`config.mk`:
```
export PLATFORM = ihp-sg13g2
export DESIGN_NAME = digilock_code_entry
export DESIGN_NICKNAME = d
export VERILOG_FILES = /design/src/rtl/digilock_pkg.sv /design/src/rtl/digilock_timer.sv /design/src/rtl/digilock_code_entry.sv
export SDC_FILE = /design/constraint.sdc
export NUM_CORES = 1
export LEC_CHECK = 0
export ABC_AREA = 1
export BUFFER_PORTS_ARGS = -buffer_cell sg13g2_buf_2
export CORE_ASPECT_RATIO = 0.9
export CORE_UTILIZATION = 56
export CTS_BUF_LIST = sg13g2_buf_8 sg13g2_buf_16
export DETAILED_ROUTE_END_ITERATION = 7
export PLACE_DENSITY = 0.84
export SYNTH_ARGS = -nofsm -noshare
export SYNTH_HDL_FRONTEND = slang
export SYNTH_SLANG_ARGS = --single-unit
```
`constraint.sdc`:
```
create_clock -name clock -period 1.8 [get_ports clock]
set_clock_uncertainty 0.1 [all_clocks]
set_input_delay 0.36 -clock clock [delete_from_list [all_inputs] [get_ports clock]]
set_output_delay 0.36 -clock clock [all_outputs]
set_load 0.1 [all_outputs]
```
`src/rtl/digilock_pkg.sv`:
```
// Shared types and constants for the digilock keypad code-entry block.
package digilock_pkg;

  localparam int CODE_W  = 16;
  localparam int DIGIT_W = 4;
  localparam logic [2:0] MAX_DIGITS = 3'd4;

  typedef enum logic [2:0] {
    ST_IDLE,
    ST_CHECK,
    ST_OPEN,
    ST_FAIL,
    ST_LOCKOUT
  } state_t;

  function automatic logic is_bcd(input logic [DIGIT_W-1:0] d);
    return d <= 4'd9;
  endfunction

endpackage

```
`src/rtl/digilock_timer.sv`:
```
// Loadable down-counter; o_done is high during the last counted cycle.
module digilock_timer #(
  parameter int W = 16
) (
  input  logic         clock,
  input  logic         reset_n,
  input  logic         i_load,
  input  logic [W-1:0] i_load_val,
  output logic         o_done
);

  logic [W-1:0] r_cnt;

  always_ff @(posedge clock or negedge reset_n) begin
    if (!reset_n)           r_cnt <= '0;
    else if (i_load)        r_cnt <= i_load_val;
    else if (r_cnt != '0)   r_cnt <= r_cnt - W'(1);
  end

  // Counter reaches zero on the edge that ends this cycle.
  assign o_done = (r_cnt == W'(1));

endmodule

```
`src/rtl/digilock_code_entry.sv`:
```
// Keypad code-entry FSM: collects 4 BCD digits, checks them against an
// external comparator and handles retry counting and timed lockout.
module digilock_code_entry
  import digilock_pkg::*;
#(
  parameter int MAX_TRIES      = 3,
  parameter int LOCKOUT_CYCLES = 16
) (
  input  logic               clock,
  input  logic               reset_n,
  input  logic [DIGIT_W-1:0] digit,
  input  logic               digit_valid,
  input  logic               clear,
  input  logic               enter,
  input  logic               match,
  output logic [CODE_W-1:0]  code,
  output logic               code_valid,
  output logic [2:0]         digit_count,
  output logic               unlocked,
  output logic               error,
  output logic               locked_out
);

  localparam logic [3:0]  TRY_LIMIT = 4'(MAX_TRIES);
  localparam logic [15:0] LOCK_LOAD = 16'(LOCKOUT_CYCLES);

  state_t              r_state, w_state_nxt;
  logic [CODE_W-1:0]   r_code, w_code_nxt;
  logic [2:0]          r_count, w_count_nxt;
  logic [2:0]          r_tries, w_tries_nxt;
  logic                r_err, w_err_nxt;
  logic                w_tmr_load, w_tmr_done;
  logic [3:0]          w_tries_inc;
  logic                w_digit_ok;

  assign w_tries_inc = {1'b0, r_tries} + 4'd1;
  assign w_digit_ok  = digit_valid && is_bcd(digit) && (r_count < MAX_DIGITS);

  digilock_timer #(.W(16)) u_timer (
    .clock      (clock),
    .reset_n    (reset_n),
    .i_load     (w_tmr_load),
    .i_load_val (LOCK_LOAD),
    .o_done     (w_tmr_done)
  );

  always_ff @(posedge clock or negedge reset_n) begin
    if (!reset_n) begin
      r_state <= ST_IDLE;
      r_code  <= '0;
      r_count <= '0;
      r_tries <= '0;
      r_err   <= 1'b0;
    end else begin
      r_state <= w_state_nxt;
      r_code  <= w_code_nxt;
      r_count <= w_count_nxt;
      r_tries <= w_tries_nxt;
      r_err   <= w_err_nxt;
    end
  end

  always_comb begin
    w_state_nxt = r_state;
    w_code_nxt  = r_code;
    w_count_nxt = r_count;
    w_tries_nxt = r_tries;
    w_err_nxt   = 1'b0;
    w_tmr_load  = 1'b0;
    unique case (r_state)
      ST_IDLE: begin
        if (clear) begin
          w_code_nxt  = '0;
          w_count_nxt = '0;
        end else if (enter) begin
          if (r_count == MAX_DIGITS) begin
            w_state_nxt = ST_CHECK;
          end else begin
            w_code_nxt  = '0;
            w_count_nxt = '0;
            // Suppressed when error is already high so it never lasts 2 cycles.
            w_err_nxt   = !r_err;
          end
        end else if (w_digit_ok) begin
          w_code_nxt  = {r_code[CODE_W-DIGIT_W-1:0], digit};
          w_count_nxt = r_count + 3'd1;
        end
      end
      ST_CHECK: begin
        if (match) begin
          w_state_nxt = ST_OPEN;
          w_tries_nxt = '0;
        end else if (w_tries_inc >= TRY_LIMIT) begin
          w_state_nxt = ST_LOCKOUT;
          w_tmr_load  = 1'b1;
          w_code_nxt  = '0;
          w_count_nxt = '0;
        end else begin
          w_state_nxt = ST_FAIL;
          w_tries_nxt = w_tries_inc[2:0];
          w_code_nxt  = '0;
          w_count_nxt = '0;
          w_err_nxt   = 1'b1;
        end
      end
      ST_FAIL: w_state_nxt = ST_IDLE;
      ST_OPEN: begin
        if (clear || enter) begin
          w_state_nxt = ST_IDLE;
          w_code_nxt  = '0;
          w_count_nxt = '0;
        end
      end
      ST_LOCKOUT: begin
        if (w_tmr_done) begin
          w_state_nxt = ST_IDLE;
          w_tries_nxt = '0;
        end
      end
      default: w_state_nxt = ST_IDLE;
    endcase
  end

  assign code        = r_code;
  assign digit_count = r_count;
  assign code_valid  = (r_state == ST_CHECK);
  assign unlocked    = (r_state == ST_OPEN);
  assign locked_out  = (r_state == ST_LOCKOUT);
  assign error       = r_err;

endmodule

```
**After elaboration in Yosys (flattened, before gate mapping)**

Cells that the tools add are included.
W data, S select, Z words.

- Register bits after elaboration: 42
- Bits in latches: 0
- Memory bits (writable): 0
- Bits in read-only memories: 0
- Input bits: 10
- Memories kept: 0

- Add/subtract/negate cells: 3
- $mul: 0
- Div/mod/pow operators: 0
- Order comparisons: 3
- Eq/ne operators: 14
- Shifts and indexed selects: 0
- Multiplexer cells: 35
- Bitwise operators: 0
- Reduce and logical (&&, ||, !) cells: 12

Operators with widths:

| kind | count |
|---|---|
| $mux W16 | 8 |
| $pmux W16 S3 | 1 |
| $mux W3 | 14 |
| $eq A16 B1 Y1 const B | 1 |
| $reduce_bool A16 Y1 | 1 |
| $sub A16 B1 Y16 const B | 1 |
| $pmux W3 S4 | 1 |
| $reduce_and A5 Y1 | 2 |
| $pmux W3 S3 | 1 |
| $mux W1 | 8 |
| $ne A2 B2 Y1 const B | 4 |
| $ne A4 B4 Y1 const B | 2 |
| $eq A3 B3 Y1 const B | 2 |
| $pmux W3 S2 | 1 |
| $add A3 B1 Y4 const B | 1 |
| $ge A4 B2 Y1 const B | 1 |
| $le A4 B4 Y1 const B | 1 |
| $ne A2 B1 Y1 const B | 2 |
| $reduce_bool A2 Y1 | 2 |
| $add A3 B1 Y3 const B | 1 |
| $eq A3 B1 Y1 const B | 1 |
| $eq A3 B2 Y1 const B | 1 |
| $logic_not A3 Y1 | 1 |
| $lt A3 B3 Y1 const B | 1 |
| other kinds (7) | 8 |

**Longest topological paths before layout**

Gate-level depths: netlist of run 1.

- Word-level depth: 7
- Gate-level depth with buffers: 11
- Mapped depth without buffers: 9

**Modules after synthesis**

From an unflattened synthesis of run 1, not the netlist that was laid out.

- Cell total of the unflattened synthesis: 293
- Area, all modules: 4267.4 um2

By module, submodules not included:

| module | instances | cells an instance | area each (um2) |
|---|---|---|---|
| digilock_code_entry | 1 | 166 | 2498.4 |
| digilock_timer | 1 | 127 | 1769.0 |

**Least setup slack after synthesis of run 1**

Ideal clock, no wire load.

- Path type: register -> register
- From: register r_state[0]
- To: register r_code[9] (netlist: code[9])
- Setup time: 0.126 ns
- Data arrival time: 2.007 ns
- Required time: 1.574 ns
- Setup slack: -0.433 ns
- Cell stages (with the launch flop): 10
- Path buffers: 2
- Cell sequence: dfrbpq_1 inv_1 nor3_1 nand2_1 a21oi_1 nand2b_1 buf_2 buf_1 nand2_1 o21ai_1

- Word-level cells in the longest chain between the ends: 3
- Elaborated cells between the ends (all ways): 10
- Classes of those cells: 6 x eq/ne; 1 x mux; 3 x reduce/logical

Ends and longest elaborated chain:

| item | line | text |
|---|---|---|
| start, declared | digilock_code_entry.sv:27 | `state_t r_state, w_state_nxt;` |
| start signal, assigned | digilock_code_entry.sv:55 | `r_state <= w_state_nxt;` |
| $eq A3 B1 Y1 (*) | -- |  |
| named net code_valid | digilock_code_entry.sv:17 | `output logic code_valid,` |
| $ne A2 B2 Y1 (no source line) / $reduce_bool A3 Y1 (equally long branches) | -- |  |
| $reduce_and A5 Y1 (no source line) | -- |  |
| end signal, assigned | digilock_code_entry.sv:56 | `r_code <= w_code_nxt;` |
| end, declared | digilock_code_entry.sv:28 | `logic [CODE_W-1:0] r_code, w_code_nxt;` |

The timed path passes the listed nets; every way through them passes the cells marked *.
A chain may end at the register's enable or synchronous reset.

**Final worst setup path of run 1**

- From: register u_timer.r_cnt[0]
- To: register u_timer.r_cnt[9]

- Word-level cells in the longest chain between the ends: 3
- Elaborated cells between the ends (all ways): 5
- Classes of those cells: 1 x add/sub; 2 x mux; 2 x reduce/logical

Ends and longest elaborated chain:

| item | line | text |
|---|---|---|
| start, declared | digilock_timer.sv:12 | `logic [W-1:0] r_cnt;` |
| start signal, assigned | digilock_timer.sv:16 | `else if (i_load) r_cnt <= i_load_val;` |
| start signal, assigned | digilock_timer.sv:17 | `else if (r_cnt != '0) r_cnt <= r_cnt - W'(1);` |
| $sub A16 B1 Y16 | digilock_timer.sv:17 |  |
| $mux W16 | digilock_timer.sv:17 |  |
| $mux W16 | digilock_timer.sv:16 |  |

Several ways; a longest one is shown, not always the timed one. The select of a mux whose other input is x is not followed.

==> results of run 1 <==
[flip-flops by register name, summed over array words and instances, names as in the netlist]
register	count
code	16
digit_count	3
error	1
r_state	3
r_tries	3
u_timer.r_cnt	16
[metrics by stage]
step           setup WS (ns)  utilization [%]  hold slack (ns)
3_5_place_dp           0.292             63.8            0.172
3_3_place_gp           0.320             63.8            0.166
5_1_grt               0.0827             67.6            0.194
2_1_floorplan         0.0979                -            0.157
6_report               0.284             67.6            0.179
4_1_cts                0.289             67.6            0.182
[routing by layer]
metal	vias up	global-route usage, %	wire [microns]
Metal1	904	-	-
Metal2	772	16.2	3150
Metal3	19	11.0	2640
Metal4	0	0	161
Metal5	-	0	0
[critical path, delay by kind of cell (launching register included)]
| kind | cells | cell delay, ns |
|---|---|---|
| AND/OR/NAND/NOR | 7 | 0.92 |
| buffers and inverters | 2 | 0.17 |
| flip-flops | 1 | 0.22 |
[cells by family after synthesis]
kind of cell | count (synthesis) | share of synthesized area [%]
xor+xnor | 8 | 3.14
flops | 42 | 55.6
compound gates | 39 | 9.76
simple gates | 117 | 26.6
buf+inv | 29 | 4.86
[area by class of cell]
type | count | area [sq um] | area share [%]
flip-flops and latches | 42 | 2060 | 47.4
repair buffers | 51 | 432 | 9.94
clock inverters | 6 | 32.7 | 0.752
inverters | 23 | 132 | 3.05
clock buffers | 9 | 212 | 4.89
multi-input cells | 164 | 1480 | 34.0
[worst max path at each step]
stage	startpoint	to	slack (ns)
after global routing	u_timer.r_cnt[0]	u_timer.r_cnt[4]	0.08
final	u_timer.r_cnt[0]	u_timer.r_cnt[9]	0.28
after floorplan	r_state[0]	code[9]	0.1
after global placement	u_timer.r_cnt[0]	u_timer.r_cnt[1]	0.32
after CTS	u_timer.r_cnt[0]	u_timer.r_cnt[9]	0.29
after detailed placement	u_timer.r_cnt[0]	u_timer.r_cnt[9]	0.29
[power breakdown]
part           total [uW]  internal [uW]  switching (uW)
registers            1260           1260               0
logic                36.8           15.8            21.0
clock network         618            377             241
total                1910           1650             262
[Yosys cell counts (all sizes together) (3+ instances only)]
library cell and count:
a21oi 10, buf 6, dfrbpq 42, inv 23
nand2 46, nand2b 21, nand3 7, nor2 20
nor2b 5, nor3 11, o21ai 27, xnor2 5
xor2 3
==> results.sh, run 1 <==
export IMPL_synthCells=235
export IMPL_insertion_delay_ns=0.17
export IMPL_num_tap_cells=0
export IMPL_drv_fanout=0
export IMPL_synth_seq_cells=42
export IMPL_final_common_cell="nand2_1"
export IMPL_drc=0
export IMPL_setup_viol=0
export IMPL_die_y_microns=112
export IMPL_fin_crit_sh_pct=84.2
export IMPL_yosysWarningCount=1
export IMPL_core_sq_um=6420
export IMPL_synth_cell_type_count=27
export IMPL_critPathKind="reg2reg"
export IMPL_clk_path_buf_depth=2
export IMPL_fin_area_sq_um=4340
export IMPL_grt_overflow_total=0
export IMPL_cts_hold_buf=0
export IMPL_rsz0062_at_grt="false"
export IMPL_slew_headroom_pct=88.8
export IMPL_max_freq_mhz=660
export IMPL_grtUsageTotal_pct=6.67
export IMPL_min_path_type="reg2reg"
export IMPL_p_leak_uw=0.154
export IMPL_synth_area_leaders="dfrbpq_1, nand2_1, o21ai_1"
export IMPL_reg2regPathDepth=9
export IMPL_finalNetCount=301
export IMPL_synth_top_area_cell="dfrbpq_1"
export IMPL_dp_cells=280
export IMPL_r2r_setup_slack_ns=0.28
export IMPL_outcome="completed"
export IMPL_final_cell_mix="nand2_1, dfrbpq_1, buf_2"
export IMPL_clkTransAtPathRegs_ns=0.03
export IMPL_drv_slew=0
export IMPL_antenna_left=0
export IMPL_vias=1695
export IMPL_cts_sinks=42
export IMPL_worst_slew_pin_slew_ns=0.280
export IMPL_grt_pass1_vias=1755
export IMPL_hp_start="u_timer.r_cnt[15]"
export IMPL_instances_no_fill=295
export IMPL_r2r_start="u_timer.r_cnt[0]"
export IMPL_placed_area_sq_um=4100
export IMPL_period_minus_slack_ns=1.52
export IMPL_antenna_cells=0
export IMPL_power_density_nw_per_um2=441
export IMPL_p_total_uw=1910
export IMPL_syn_to_final_growth_pct=17.4
export IMPL_crit_path_max_incr_delay_ns=0.25
export IMPL_synth_avg_cell_area_sq_um=15.7
export IMPL_tritoncts="built"
export IMPL_hold_viol=0
export IMPL_crit_arrival_ns=1.47
export IMPL_ctsResizeCount=0
export IMPL_min_path_cells=1
export IMPL_grt_max_degree=9
export IMPL_cp_required_ns=1.75
export IMPL_dieArea_sq_um=13500
export IMPL_ys_seq_area_share_pct=55.6
export IMPL_min_to="u_timer.r_cnt[15]"
export IMPL_cts_inserted_buffers=9
export IMPL_post_cts_setup_buffer_count=0
export IMPL_synthesis_nets=245
export IMPL_die_w_microns=121
export IMPL_grt_antenna_before_repair=0
export IMPL_io_buffers=32
export IMPL_cp_slowest_cell="nand3_1"
export IMPL_ios=33
export IMPL_start_util_pct=57.6
export IMPL_crit_chain="nor2_2, nand3_1, nor3_2, nand3_1, nor2_2, nand2b_2, inv_4, buf_1, nor3_1"
export IMPL_row_count=20
export IMPL_cts_root_buf="buf_8"
export IMPL_viasPerCell=5.75
export IMPL_tns_ns=0
export IMPL_wirelength_mm=5.96
export IMPL_drive_gt1_share_pct=18.0
export IMPL_peakVddDrop_v=0.00716
export IMPL_syn_area_sq_um=3700
export IMPL_crit_path_end_kind="flip-flop"
export IMPL_wl_per_cell_microns=20.2
export IMPL_drt_iter0_drc=68
export IMPL_fillCellCount=321
export IMPL_dp_hpwl_mm=4.62
export IMPL_gp_congestion=0.490
export IMPL_max_cap_violations=0
export IMPL_dr_pass1_iters=4
export IMPL_synth_flop_cell="dfrbpq_1"
export IMPL_reg2reg_to="u_timer.r_cnt[9]"
export IMPL_synth_top_area_share_pct=55.6
export IMPL_cp_max_fo=6
export IMPL_grt_pass1_wl_mm=10.0
export IMPL_start_kind="flip-flop"
export IMPL_cts_max_level=3
(Power assumes the default switching activity.)
==> run 2, diff against run 1 <==
Clock period 1.8 ns to 1.4 ns, I/O delays scaled along.
==> run 2 against run 1 <==
- die area stayed put
- power is 29% higher
- core utilization is 1.0 points higher
- worst setup slack worse by 0.18 ns
- critical endpoint is now u_timer.r_cnt[14]
- largest cell class unchanged
- largest power group unchanged
- highest routed layer unchanged
==> results.sh, run 2 (same netlist as run 1, synthesis figures left out) <==
export IMPL_grt_pass1_wl_mm=10.1
export IMPL_outcome="completed"
export IMPL_setup_viol=0
export IMPL_drive_gt1_share_pct=22.1
export IMPL_drc=0
export IMPL_instances_no_fill=299
export IMPL_antenna_left=0
export IMPL_start_kind="flip-flop"
export IMPL_cp_required_ns=1.35
export IMPL_crit_chain="nor2_2, nand3_1, nor3_2, nand3_1, nor2_2, nand2b_2, buf_1, nand2_2, a21oi_1"
export IMPL_power_density_nw_per_um2=559
export IMPL_clk_path_buf_depth=2
export IMPL_cts_inserted_buffers=9
export IMPL_place_worst_setup_slack_ns=0.0518
export IMPL_wirelength_mm=6.29
export IMPL_tritoncts="built"
export IMPL_row_count=20
export IMPL_max_freq_mhz=769
export IMPL_viasPerCell=5.53
export IMPL_drv_fanout=0
export IMPL_min_path_type="reg2reg"
export IMPL_clkTransAtPathRegs_ns=0.03
export IMPL_grt_antenna_before_repair=0
export IMPL_dieArea_sq_um=13500
export IMPL_holdWs_ns=0.174
export IMPL_num_tap_cells=0
export IMPL_worst_slew_pin_slew_ns=0.244
export IMPL_crit_path_end_kind="flip-flop"
export IMPL_final_cell_mix="nand2_1, dfrbpq_1, buf_2"
export IMPL_multiInputGateArea_sq_um=1510
export IMPL_r2r_start="u_timer.r_cnt[0]"
export IMPL_crit_path_max_incr_delay_ns=0.22
export IMPL_start_util_pct=57.6
export IMPL_ios=33
export IMPL_insertion_delay_ns=0.17
export IMPL_cpLargestDelayFamily="simple AND/OR/NAND/NOR gates"
export IMPL_io_buffers=32
export IMPL_grt_overflow_total=0
export IMPL_slew_headroom_pct=90.3
export IMPL_min_to="r_tries[2]"
export IMPL_finalNetCount=304
export IMPL_grt_pass1_vias=1743
export IMPL_worst_path_buf_inv=1
export IMPL_critPathKind="reg2reg"
export IMPL_drv_slew=0
export IMPL_antenna_cells=0
export IMPL_wl_per_cell_microns=21.0
export IMPL_cp_max_fo=5
export IMPL_hp_start="r_tries[2]"
export IMPL_reg2regPathDepth=9
export IMPL_cts_max_level=3
export IMPL_cts_root_buf="buf_8"
export IMPL_vias=1654
export IMPL_dp_cells=281
export IMPL_peakVddDrop_v=0.00615
export IMPL_grt_max_degree=9
export IMPL_core_sq_um=6420
export IMPL_cts_hold_buf=0
export IMPL_hold_viol=0
export IMPL_fin_ws_ns=0.0993
export IMPL_seq_area_sq_um=2060
export IMPL_syn_to_final_growth_pct=19.2
export IMPL_r2r_setup_slack_ns=0.1
export IMPL_drt_iter0_drc=53
export IMPL_die_w_microns=121
export IMPL_fillCellCount=331
export IMPL_rsz0062_at_grt="true"
export IMPL_p_total_uw=2470
export IMPL_cts_sinks=42
export IMPL_crit_arrival_ns=1.25
export IMPL_max_cap_violations=0
export IMPL_fin_crit_sh_pct=92.9
export IMPL_gp_congestion=0.493
export IMPL_cp_slowest_cell="dfrbpq_1"
export IMPL_reg2reg_to="u_timer.r_cnt[14]"
export IMPL_grtUsageTotal_pct=6.64
export IMPL_period_minus_slack_ns=1.30
export IMPL_min_path_cells=1
export IMPL_dp_hpwl_mm=4.70
export IMPL_die_y_microns=112
export IMPL_dr_pass1_iters=4
export IMPL_p_leak_uw=0.149
run 2: changes by cell type in the layout (fill, tap and decap cells not counted):
cell / change
a21oi_2: +2
dfrbpq_2: +1
dfrbpq_1: -1
buf_1: -1
nand2_1: -4
a21oi_1: -2
buf_2: +4
nand2_2: +4
nor2_2: +1
inv_2: +1
nor2_1: -1
run 2: per-layer routing:
metal	wire, microns	part of all wire [%]	vias to the layer above	global-route usage, %
Metal5	0	0	-	0
Metal4	120	1.9	0	0.245
Metal3	2530	40	21	10.5
Metal2	3640	58	720	16.5
Metal1	-	-	913	-
run 2: final cells by class:
type / instances / area share [%]
clock buffers: 9 / 4.81
clock inverters: 7 / 0.864
inverters: 23 / 3.04
multi-input cells: 164 / 34.1
flip-flops and latches: 42 / 46.7
repair buffers: 54 / 10.4
run 2: how the worst max path moves through the flow:
stage | startpoint | endpoint | cells past startpoint
finish | u_timer.r_cnt[0] | u_timer.r_cnt[14] | 9
detailed placement | enter | code[2] | 8
floorplan | r_state[0] | code[9] | 9
global route | u_timer.r_cnt[0] | u_timer.r_cnt[14] | 9
CTS | u_timer.r_cnt[0] | u_timer.r_cnt[6] | 9
global placement | enter | code[13] | 8
run 2: metrics by stage:
stage	utilization (%)	cell area, sq um	setup TNS [ns]
finish	68.7	4410	0
detailed placement	64.4	4140	0
global placement	64.4	4140	0
global route	68.7	4410	-0.0307
CTS	68.3	4390	0
floorplan	-	3840	-6.17
run 2: worst register-to-register path, stage delays in order, from the launching register on:
cell	delay (ns)
dfrbpq_1	0.22
nor2_2	0.09
nand3_1	0.13
nor3_2	0.11
nand3_1	0.13
nor2_2	0.10
nand2b_2	0.09
buf_1	0.10
nand2_2	0.06
a21oi_1	0.05
run 2: where the power goes:
group / switching [uW] / internal [uW]
clock network: 311 / 487
registers: 0 / 1620
logic: 28.0 / 20.7
run 2: timing repair:
item / in CTS / in global routing
gates resized for setup: 0 / 4
setup buffers: 0 / 2
setup endpoints to repair: 0 / 11
